<file path="src/rtl/sysid_regs_pkg.sv">
// sysid_regs shared constants: word map, CAPS layout, unmapped value.
// Imported by sysid_regs and sysid_regs_rdpipe.
package sysid_regs_pkg;

    localparam logic [2:0] ADDR_ID        = 3'd0;
    localparam logic [2:0] ADDR_TIMESTAMP = 3'd1;
    localparam logic [2:0] ADDR_UPTIME_LO = 3'd2;
    localparam logic [2:0] ADDR_UPTIME_HI = 3'd3;
    localparam logic [2:0] ADDR_SCRATCH   = 3'd4;
    localparam logic [2:0] ADDR_CAPS      = 3'd5;

    localparam int CAPS_UPTIME_BIT  = 0;
    localparam int CAPS_LATENCY_LSB = 4;
    localparam int CAPS_TICKDIV_LSB = 16;

    localparam logic [31:0] UNMAPPED_VALUE = 32'h0;

    function automatic logic [31:0] caps_word(
        input int   tick_div,
        input int   latency,
        input logic uptime_present
    );
        logic [31:0] w;
        w = '0;
        w[CAPS_TICKDIV_LSB +: 16] = 16'(tick_div);
        w[CAPS_LATENCY_LSB +: 4]  = 4'(latency);
        w[CAPS_UPTIME_BIT]        = uptime_present;
        return w;
    endfunction

endpackage

</file>
<file path="src/rtl/sysid_regs_rdpipe.sv">
// sysid_regs read-return delay line: LATENCY stages of data and valid.
// Reset empties every stage so in-flight reads never return.
module sysid_regs_rdpipe
    import sysid_regs_pkg::*;
#(
    parameter int LATENCY = 1,
    parameter int WIDTH   = 32
) (
    input  logic             clk,
    input  logic             reset,
    input  logic             accept,
    input  logic [WIDTH-1:0] sample,
    output logic             valid,
    output logic [WIDTH-1:0] data
);

    logic [LATENCY-1:0] vld;
    logic [WIDTH-1:0]   dat [LATENCY];

    // Shift the sampled word and its valid flag one stage per clock.
    always_ff @(posedge clk) begin
        if (reset) begin
            vld <= '0;
            for (int k = 0; k < LATENCY; k++) begin
                dat[k] <= '0;
            end
        end else begin
            vld[0] <= accept;
            dat[0] <= sample;
            for (int k = 1; k < LATENCY; k++) begin
                vld[k] <= vld[k-1];
                dat[k] <= dat[k-1];
            end
        end
    end

    assign valid = vld[LATENCY-1];
    assign data  = dat[LATENCY-1];

endmodule

</file>
<file path="src/rtl/sysid_regs.sv">
// sysid_regs: system ID / timestamp / uptime / scratch register slave.
// Uptime logic is built only when SYSID_REGS_UPTIME_EN is defined.
module sysid_regs
    import sysid_regs_pkg::*;
#(
    parameter logic [31:0] ID_VALUE        = 32'd364094772,
    parameter logic [31:0] TIMESTAMP_VALUE = 32'd1426599870,
    parameter int          READ_LATENCY    = 1,
    parameter int          TICK_DIV        = 1
) (
    input  logic        clk,
    input  logic        reset,
    input  logic [2:0]  address,
    input  logic        read,
    input  logic        write,
    input  logic [31:0] writedata,
    input  logic [3:0]  byteenable,
    output logic [31:0] readdata,
    output logic        readdatavalid
);

    logic [31:0] scratch;
    logic [31:0] up_lo;
    logic [31:0] up_hi;
    logic [31:0] rd_word;
    logic        wr_scratch;

`ifdef SYSID_REGS_UPTIME_EN
    localparam logic UPTIME_PRESENT = 1'b1;
    localparam int   PW = (TICK_DIV > 1) ? $clog2(TICK_DIV) : 1;

    logic [PW-1:0] prescale;
    logic [63:0]   uptime;
    logic [31:0]   shadow;
    logic          wrap;

    assign wrap = (prescale == PW'(TICK_DIV - 1));

    // Prescaler wrap advances the free-running 64-bit uptime counter.
    always_ff @(posedge clk) begin
        if (reset) begin
            prescale <= '0;
            uptime   <= '0;
        end else if (wrap) begin
            prescale <= '0;
            uptime   <= uptime + 64'd1;
        end else begin
            prescale <= prescale + PW'(1);
        end
    end

    // Low-word read freezes the high word so the pair reads coherently.
    always_ff @(posedge clk) begin
        if (reset) begin
            shadow <= '0;
        end else if (read && address == ADDR_UPTIME_LO) begin
            shadow <= uptime[63:32];
        end
    end

    assign up_lo = uptime[31:0];
    assign up_hi = shadow;
`else
    localparam logic UPTIME_PRESENT = 1'b0;

    assign up_lo = UNMAPPED_VALUE;
    assign up_hi = UNMAPPED_VALUE;
`endif

    localparam logic [31:0] CAPS_VALUE =
        caps_word(TICK_DIV, READ_LATENCY, UPTIME_PRESENT);

    // A simultaneous read wins; the write is dropped.
    assign wr_scratch = write && !read && (address == ADDR_SCRATCH);

    // Byte-lane merge into the only writable register.
    always_ff @(posedge clk) begin
        if (reset) begin
            scratch <= '0;
        end else if (wr_scratch) begin
            for (int b = 0; b < 4; b++) begin
                if (byteenable[b]) begin
                    scratch[8*b +: 8] <= writedata[8*b +: 8];
                end
            end
        end
    end

    // Select the word to sample at acceptance.
    always_comb begin
        rd_word = UNMAPPED_VALUE;
        case (address)
            ADDR_ID:        rd_word = ID_VALUE;
            ADDR_TIMESTAMP: rd_word = TIMESTAMP_VALUE;
            ADDR_UPTIME_LO: rd_word = up_lo;
            ADDR_UPTIME_HI: rd_word = up_hi;
            ADDR_SCRATCH:   rd_word = scratch;
            ADDR_CAPS:      rd_word = CAPS_VALUE;
            default:        rd_word = UNMAPPED_VALUE;
        endcase
    end

    sysid_regs_rdpipe #(
        .LATENCY (READ_LATENCY),
        .WIDTH   (32)
    ) u_rdpipe (
        .clk    (clk),
        .reset  (reset),
        .accept (read),
        .sample (rd_word),
        .valid  (readdatavalid),
        .data   (readdata)
    );

endmodule

</file>
<file path="config.mk">
export PLATFORM = ihp-sg13g2
export DESIGN_NAME = sysid_regs
export DESIGN_NICKNAME = d
export VERILOG_FILES = /design/src/rtl/sysid_regs_pkg.sv /design/src/rtl/sysid_regs_rdpipe.sv /design/src/rtl/sysid_regs.sv
export SDC_FILE = /design/constraint.sdc
export NUM_CORES = 1
export LEC_CHECK = 0
export BUFFER_PORTS_ARGS = -buffer_cell sg13g2_buf_2
export CELL_PAD_IN_SITES_DETAIL_PLACEMENT = 1
export CELL_PAD_IN_SITES_GLOBAL_PLACEMENT = 1
export CORE_MARGIN = 20
export CORE_UTILIZATION = 39
export CTS_CLUSTER_SIZE = 5
export DETAILED_ROUTE_END_ITERATION = 12
export PLACE_DENSITY_LB_ADDON = 0.05
export RECOVER_POWER = 25
export SYNTH_ARGS = -nofsm -noshare
export SYNTH_HDL_FRONTEND = slang
export SYNTH_SLANG_ARGS = --single-unit
</file>
<file path="constraint.sdc">
create_clock -name clk -period 1.1 [get_ports clk]
set_input_delay 0.22 -clock clk [delete_from_list [all_inputs] [get_ports clk]]
set_output_delay 0.22 -clock clk [all_outputs]
set_load 0.1 [all_outputs]
</file>
<file path="ihp-sg13g2_excerpts/config.mk">
# Some lines of ihp-sg13g2/config.mk
# The design's config.mk overrides what is set with ?=.
export DONT_USE_CELLS += \
sg13g2_lgcp_1 \
sg13g2_sighold \
sg13g2_slgcp_1 \
sg13g2_dfrbp_2
export CORE_MARGIN ?= 17.5
export PLACE_DENSITY ?= 0.65
export MIN_ROUTING_LAYER    ?= Metal2
export MAX_ROUTING_LAYER    ?= Metal5
</file>
<file path="ihp-sg13g2_excerpts/tech.lef">
# Some lines of ihp-sg13g2/lef/sg13g2_tech.lef
LAYER Metal2
  TYPE ROUTING ;
  DIRECTION VERTICAL ;
  PITCH 0.48 ;
  WIDTH 0.20 ;
END Metal2
LAYER Metal3
  TYPE ROUTING ;
  DIRECTION HORIZONTAL ;
  PITCH 0.42 ;
  WIDTH 0.20 ;
END Metal3
LAYER Metal4
  TYPE ROUTING ;
  DIRECTION VERTICAL ;
  PITCH 0.48 ;
  WIDTH 0.20 ;
END Metal4
LAYER Metal5
  TYPE ROUTING ;
  DIRECTION HORIZONTAL ;
  PITCH 0.42 ;
  WIDTH 0.20 ;
END Metal5
# Some lines of ihp-sg13g2/lef/sg13g2_stdcell.lef
SITE CoreSite
  CLASS CORE ;
  SIZE 0.48 BY 3.78 ;
END CoreSite
</file>
<file path="ihp-sg13g2_excerpts/setRC.tcl">
# Some lines of ihp-sg13g2/setRC.tcl
# kohm/um and pF/um, for estimates until the routed wires are extracted.
set_layer_rc -layer Metal2 -resistance 2.53519E-03 -capacitance 1.69121E-04
set_layer_rc -layer Metal3 -resistance 1.54329E-03 -capacitance 1.82832E-04
set_layer_rc -layer Metal4 -resistance 6.31424E-04 -capacitance 1.66454E-04
set_layer_rc -layer Metal5 -resistance 6.84051E-04 -capacitance 8.57431E-05
set_wire_rc -signal -resistance 2.07259E-03 -capacitance 1.73072E-04
set_wire_rc -clock -resistance 2.48603E-03 -capacitance 1.44812E-04
</file>
<file path="ihp-sg13g2_excerpts/cells.lib">
/* An excerpt, not the whole library; the values are those that the flow read. Cells: for some kinds
   of gate, the type with the most instances after synthesis. Some cells of the worst setup path
   after layout are included. Some of that path's arcs have their delay table, with only the index
   points near the path's slews and loads. Further tables are examples, with their first few index
   points only. Other cells, attributes and tables are omitted. */
/* ihp-sg13g2/lib/sg13g2_stdcell_typ_1p20V_25C.lib */
library (sg13g2_stdcell_typ_1p20V_25C) {
  delay_model : table_lookup;
  capacitive_load_unit (1,pf);
  leakage_power_unit : "1pW";
  time_unit : "1ns";
  voltage_unit : "1V";
  input_threshold_pct_fall : 50;
  input_threshold_pct_rise : 50;
  nom_temperature : 25;
  nom_voltage : 1.2;
  output_threshold_pct_fall : 50;
  output_threshold_pct_rise : 50;
  slew_lower_threshold_pct_fall : 20;
  slew_lower_threshold_pct_rise : 20;
  slew_upper_threshold_pct_fall : 80;
  slew_upper_threshold_pct_rise : 80;
  operating_conditions (sg13g2_stdcell_typ_1p20V_25C) {
    process : 1;
    temperature : 25;
    voltage : 1.2;
  }
  lu_table_template (TIMING_DELAY_7x7ds1) {
    variable_1 : input_net_transition;
    variable_2 : total_output_net_capacitance;
  }
  power_lut_template (passive_POWER_7x1ds1) {
    variable_1 : input_transition_time;
  }
  cell (sg13g2_buf_2) {
    area : 9.072;
    pin (X) {
      direction : "output";
      function : "A";
      timing () {
        related_pin : "A";
        timing_sense : positive_unate;
        timing_type : combinational;
        cell_rise (TIMING_DELAY_7x7ds1) {
          index_1 ("0.0186, 0.0966");
          index_2 ("0.078, 0.1296");
          values ( \
            "0.169967, 0.241918", \
            "0.20844, 0.280341" \
          );
        }
      }
    }
    pin (A) {
      direction : "input";
      capacitance : 0.00261926;
      rise_capacitance : 0.002663;
      fall_capacitance : 0.00257552;
    }
  }
  cell (sg13g2_dfrbpq_1) {
    area : 48.9888;
    cell_leakage_power : 510.516;
    pin (Q) {
      direction : "output";
      function : "IQ";
      timing () {
        related_pin : "CLK";
        timing_sense : non_unate;
        timing_type : rising_edge;
        cell_rise (TIMING_DELAY_7x7ds1) {
          index_1 ("0.0186, 0.0966, 0.174");
          index_2 ("0.001, 0.0234");
          values ( \
            "0.156312, 0.221556", \
            "0.193883, 0.259702", \
            "0.219552, 0.28525" \
          );
        }
      }
    }
    pin (CLK) {
      direction : "input";
      capacitance : 0.00276968;
      rise_capacitance : 0.00296935;
      fall_capacitance : 0.00253673;
      internal_power () {
        rise_power (passive_POWER_7x1ds1) {
          index_1 ("0.0186, 0.0966, 0.174");
          values ( \
            "0.0110468, 0.0106605, 0.0106869" \
          );
        }
      }
    }
    pin (D) {
      direction : "input";
      capacitance : 0.00141962;
      rise_capacitance : 0.00140953;
      fall_capacitance : 0.00142972;
    }
    pin (RESET_B) {
      direction : "input";
      capacitance : 0.00508666;
      rise_capacitance : 0.00509659;
      fall_capacitance : 0.00507838;
    }
    ff (IQ,IQN) {
      clear : "RESET_B'";
      clocked_on : "CLK";
      next_state : "D";
    }
  }
  cell (sg13g2_mux2_1) {
    area : 18.144;
    cell_leakage_power : 246.339;
    pin (X) {
      direction : "output";
      function : "(!S*A0)+(S*A1)";
    }
    pin (A0) {
      direction : "input";
      capacitance : 0.00278055;
      rise_capacitance : 0.00282301;
      fall_capacitance : 0.00273808;
    }
    pin (A1) {
      direction : "input";
      capacitance : 0.00288461;
      rise_capacitance : 0.0029269;
      fall_capacitance : 0.00284232;
    }
    pin (S) {
      direction : "input";
      capacitance : 0.00505031;
      rise_capacitance : 0.00509659;
      fall_capacitance : 0.00500403;
    }
  }
  cell (sg13g2_nor2b_1) {
    area : 9.072;
    cell_leakage_power : 130.258;
    pin (Y) {
      direction : "output";
      function : "!(A+!B_N)";
    }
    pin (A) {
      direction : "input";
      capacitance : 0.00292348;
      rise_capacitance : 0.00299738;
      fall_capacitance : 0.00284958;
    }
    pin (B_N) {
      direction : "input";
      capacitance : 0.00226593;
      rise_capacitance : 0.00229613;
      fall_capacitance : 0.00223574;
    }
  }
}
</file>
# --- Word level (Yosys, flattened, before mapping) ---
# Memory sizes are Yosys's and may differ from the RTL's.
# Index checks and enable logic that the tools add are counted.
op_classes:
  eq_ne: 3
  muxes: 6
  reduce_logical: 9
ops:
  columns: ["cell", "n"]
  rows:
  - ["$pmux W32 S4", 1]
  - ["$mux W32", 1]
  - ["$reduce_or A32 Y1", 1]
  - ["$reduce_and A2 Y1", 4]
  - ["$eq A3 B3 Y1 const B", 2]
  - ["$mux W1", 4]
  - ["$eq A3 B1 Y1 const B", 1]
  - ["$logic_not A3 Y1", 1]
  - ["$logic_and A1 B1 Y1", 2]
  - ["$logic_not A1 Y1", 1]
word_totals:
  ff_bits: 33
  ramBits: 32
  in_bits: 43
  output_inout_bits: 33
  elab_cells: 24
  memories: 1
mem_list:
  columns: ["name", "words", "word_bits", "read_ports", "rd_clocked_by_memory_dff", "write_ports", "line", "rtl"]
  rows:
  - ["u_rdpipe.dat", 1, 32, 1, 0, 1, "sysid_regs_rdpipe.sv:18", "logic [WIDTH-1:0] dat [LATENCY];"]

# --- Depth between registers and ports, before layout ---
logic_depth:
  word_depth: 4
  ltp_mapped: 4

# --- Modules after synthesis ---
# A second synthesis with hierarchy kept.
hier_totals:
  hier_cells: 281
  hier_area_um2: 5670.0
modules_own_cells:
  columns: ["module", "n_inst", "cells_per_inst", "area_each_um2", "seq_area_each_um2"]
  rows:
  - ["sysid_regs", 1, 210, 3456.4, 1567.6]
  - ["sysid_regs_rdpipe", 1, 71, 2213.6, 1616.6]

# --- Worst setup path before layout ---
# Ideal clock, no wire load.
synth_path:
  kind: "input-to-reg"
  startpoint: "in address[1]"
  endpoint: "reg scratch[0]"
  setup_time_ns: 0.122
  arrival_ns: 0.929
  path_slack_ns: 0.049
  stages: 3
  path_buffers: 0
  path_cell_list: "nand2b_2 > nor4_2 > mux2_1"
synth_between:
  elab_chain_len: 3
synth_lines:
  columns: ["item", "line", "rtl"]
  rows:
  - ["from (decl)", "sysid_regs.sv:13", "input logic [2:0] address,"]
  - ["$eq A3 B3 Y1", "sysid_regs.sv:74", "assign wr_scratch = write && !read && (address == ADDR_SCRATCH);"]
  - ["$logic_and A1 B1 Y1", "sysid_regs.sv:74", null]
  - ["$reduce_and A2 Y1 (no line)", null, null]
  - ["to (signal, indexed assignment)", "sysid_regs.sv:83", "scratch[8*b +: 8] <= writedata[8*b +: 8];"]
  - ["to (decl)", "sysid_regs.sv:22", "logic [31:0] scratch;"]
# No other way between the ends.
# A chain may end at the register's enable or synchronous reset.

# --- Final worst setup path ---
layout_path:
  startpoint: "mem u_rdpipe.dat[0][30]"
  endpoint: "out readdata[30]"
layout_between:
  elab_chain_len: 1
layout_lines:
  columns: ["item", "line", "rtl"]
  rows:
  - ["from (decl)", "sysid_regs_rdpipe.sv:18", null]
  - ["$mem_v2 Z1 W32", null, null]
  - ["to (decl)", "sysid_regs.sv:18", "output logic [31:0] readdata,"]
# No other way between the ends.

# --- Cells and area after synthesis, for the excerpt's cell types ---
synth_cells_by_type:
  columns: ["lib_cell", "n", "area_um2"]
  rows:
  - ["dfrbpq_1", 65, 3184.3]
  - ["nor2b_1", 60, 544.3]
  - ["mux2_1", 32, 580.6]
  - ["other types (13)", 88, 771.1]
  - ["all cells", 245, 5080.3]

# --- Slew, load and delay along the final worst setup path ---
# Extracted parasitics: loads include the wires, and delays are computed at the effective capacitance, not at the whole load.
layout_launch:
  kind: "reg-to-output"
  launch_clock_arrival_ns: 0.3293
layout_path_arcs:
  columns: ["lib_cell", "arc", "edge_in_out", "wire_delay_in_ns", "input_transition_ns", "load_cap_pF", "arc_delay_ns", "t_out_ns"]
  rows:
  - ["dfrbpq_1", "CLK to Q", "rise to rise", 0.0000, 0.0325, 0.0090, 0.1864, 0.5157]
  - ["buf_2", "A to X", "rise to rise", 0.0001, 0.0464, 0.1036, 0.2180, 0.7338]
layout_capture:
  arrival_ns: 0.7358
  required_time_ns: 0.8800
  path_slack_ns: 0.1442

==> results.sh <==
export IMPL_finalHoldViolations=0
export IMPL_ff2ff_path_depth=2
export IMPL_critPathRequiredTime_ns=0.88
export IMPL_yosys_most_used_dff="dfrbpq_1"
export IMPL_dr_total_vias=1949
export IMPL_crit_chain="buf_2"
export IMPL_overflow=0
export IMPL_fin_crit_sh_pct=86.9
export IMPL_fmax_mhz=1050
export IMPL_peakVddDrop_mv=9.76
export IMPL_wl_mm=9.97
export IMPL_slew_limit_headroom_pct=89.4
export IMPL_leakagePower_nw=352
export IMPL_cp_top_family="buffers and inverters"
export IMPL_final_area_sq_mm=0.00683
export IMPL_io_buffers=75
export IMPL_clock_sinks=65
export IMPL_nets=461
export IMPL_ys_seq_area_share_pct=62.7
export IMPL_placed_area_sq_mm=0.00640
export IMPL_fin_ws_ns=0.144
export IMPL_clockBufferDepth=2
export IMPL_tightest_slew_ns=0.266
export IMPL_cts_buffers=17
export IMPL_path_class="flip-flop to output port"
export IMPL_n_antenna_cell=0
export IMPL_yosysWarnings=1
export IMPL_finalSetupViolCount=0
export IMPL_cts_setup_buffers=0
export IMPL_pin_count=76
export IMPL_p_int_mw=4.49
export IMPL_slew_violations=0
export IMPL_pre_cts_ws_ns=0.0343
export IMPL_violations="max-fanout violations"
export IMPL_routed_via_density=4.52
export IMPL_synthToLayoutAreaGrowth_pct=34.5
export IMPL_total_power_mw=5.41
export IMPL_ys_ff_latch=65
export IMPL_num_rows=29
export IMPL_nWellTaps=0
export IMPL_antenna_found_initial=0
export IMPL_ys_top_cells_by_area="dfrbpq_1, mux2_1, nor2b_1"
export IMPL_die_h_um=154
export IMPL_clkSlewWorstSetupHoldPaths_ns=0.03
export IMPL_worstSetupStartpointType="flip-flop"
export IMPL_wire_per_inst_um=23.1
export IMPL_hold_class="input port to flip-flop"
export IMPL_path_depth=1
export IMPL_synth_common_cells="dfrbpq_1, nor2b_1, mux2_1"
export IMPL_cts_tree="built"
export IMPL_grtUsageTotal_pct=6.16
export IMPL_critPathMaxFanout=1
export IMPL_synth_top_area_cell="dfrbpq_1"
export IMPL_syn_area_per_cell_sq_um=20.7
export IMPL_power_switching_mw=0.923
export IMPL_seqPwrFrac_pct=60.0
export IMPL_cpPeakStageDelay_ns=0.22
export IMPL_crit_slowest_cell="buf_2"
export IMPL_gp_congestion=0.513
export IMPL_drc=0
export IMPL_insertion_delay_ns=0.33
export IMPL_powerDensity_mw_per_mm2=792
export IMPL_dp_hpwl_mm=7.78
export IMPL_final_layout_size_suffix_gt1_share_pct=22.5
export IMPL_holdPathStages=2
export IMPL_die_area_sq_mm=0.0238
export IMPL_worstSetupEndpointType="output port"
export IMPL_rsz0062_at_grt="no"
export IMPL_grt_max_degree=17
export IMPL_grt_pass1_vias=2237
export IMPL_synthesis_area_sq_mm=0.00508
export IMPL_grt_pass1_wl_mm=15.4
export IMPL_status="finished, violations left"
export IMPL_synth_top_area_share_pct=62.7
export IMPL_synth_cells=245
export IMPL_coreArea_sq_mm=0.0125
export IMPL_yosysMostFrequentCell="dfrbpq_1"
export IMPL_h_tree_depth=4
export IMPL_final_setup_tns_ns=0
export IMPL_clockPowerShare_pct=33.9
export IMPL_ant_nets=0
export IMPL_power_frac_comb_pct=6.1
export IMPL_cp_buffers_inverters=1
export IMPL_swShare_pct=17.0
export IMPL_firstDrtPassIters=4
export IMPL_cts_root_buf="buf_4"
export IMPL_start_util_pct=40.7
export IMPL_fp_dieW_um=154
export IMPL_arrival_ns=0.74
export IMPL_synth_cell_type_count=16
export IMPL_skew_ns=0.00454
export IMPL_min_period_ns=0.956
export IMPL_dr_first_iter_drc_count=113
export IMPL_holdBufCountCts=0
export IMPL_ctsResizeCount=0
export IMPL_drv_fanout=1
export IMPL_cap_violations=0
state kept, by name, indices dropped and copies added, names as in the netlist:
register and count:
u_rdpipe.valid 1, scratch 32, u_rdpipe.dat 32
kinds of logic after synthesis:
kind of cell	count (synthesis)	share of synthesized area [%]
DFF	65	62.7
and+or+nand+nor	103	19.0
muxes	32	11.4
buffers and inverters	23	3.04
other	1	0.143
AOI/OAI and AO/OA	21	3.75
layout by cell type, fill, tap and decap left out, drive strengths merged:
master	Yosys	final
a21oi	21	21
and2	10	10
buf	12	119
dfrbpq	65	65
inv	11	26
mux2	32	32
nand2	7	7
nand2b	11	11
nor2	8	8
nor2b	60	60
nor3	1	1
nor4	4	4
or2	2	2
tiehi	1	65
cell type report:
| cell class | count | area, sq um |
|---|---|---|
| Sequential cell | 65 | 3180 |
| Tie cell | 65 | 472 |
| Fill cell | 818 | 5640 |
| Inverter | 11 | 59.9 |
| Clock buffer | 17 | 392 |
| Timing Repair Buffer | 102 | 922 |
| Multi-Input combinational cell | 156 | 1720 |
| Clock inverter | 15 | 81.6 |
per-layer routing:
layer   GRT usage (%)  routed length (um)
Metal2           16.2                5850
Metal5              0                   0
Metal3           9.32                4120
Metal4              0                   7
stage by stage:
stage | std cells | hold WS [ns] | utilization [%]
finish | 431 | 0.109 | 54.8
global route | 431 | 0.0955 | 54.8
CTS | 431 | 0.110 | 55.1
detailed placement | 399 | 0.260 | 51.3
global placement | 397 | 0.260 | 51.2
floorplan | 309 | 0.252 | -
worst paths after layout:
check | from | endpoint | slack, ns
setup / recovery | u_rdpipe.dat[0][30]$_SDFF_PP0_ | readdata[30] | 0.14
hold / removal | read | u_rdpipe.valid$_SDFF_PP0_ | 0.11
setup reg to reg | scratch[5]$_SDFFE_PP0P_ | scratch[5]$_SDFFE_PP0P_ | 0.58
hold reg to reg | scratch[25]$_SDFFE_PP0P_ | u_rdpipe.dat[0][25]$_SDFF_PP0_ | 0.27
power by group through the flow:
stage,combinational [mW],sequential [mW],clock (mW)
6_report,0.330,3.25,1.84
5_1_grt,0.361,3.24,2.01
4_1_cts,0.335,3.24,1.89
3_5_place_dp,0.334,3.28,0
3_3_place_gp,0.329,3.28,0
2_1_floorplan,0.122,3.37,0
Power figures use the tool's default switching activity.
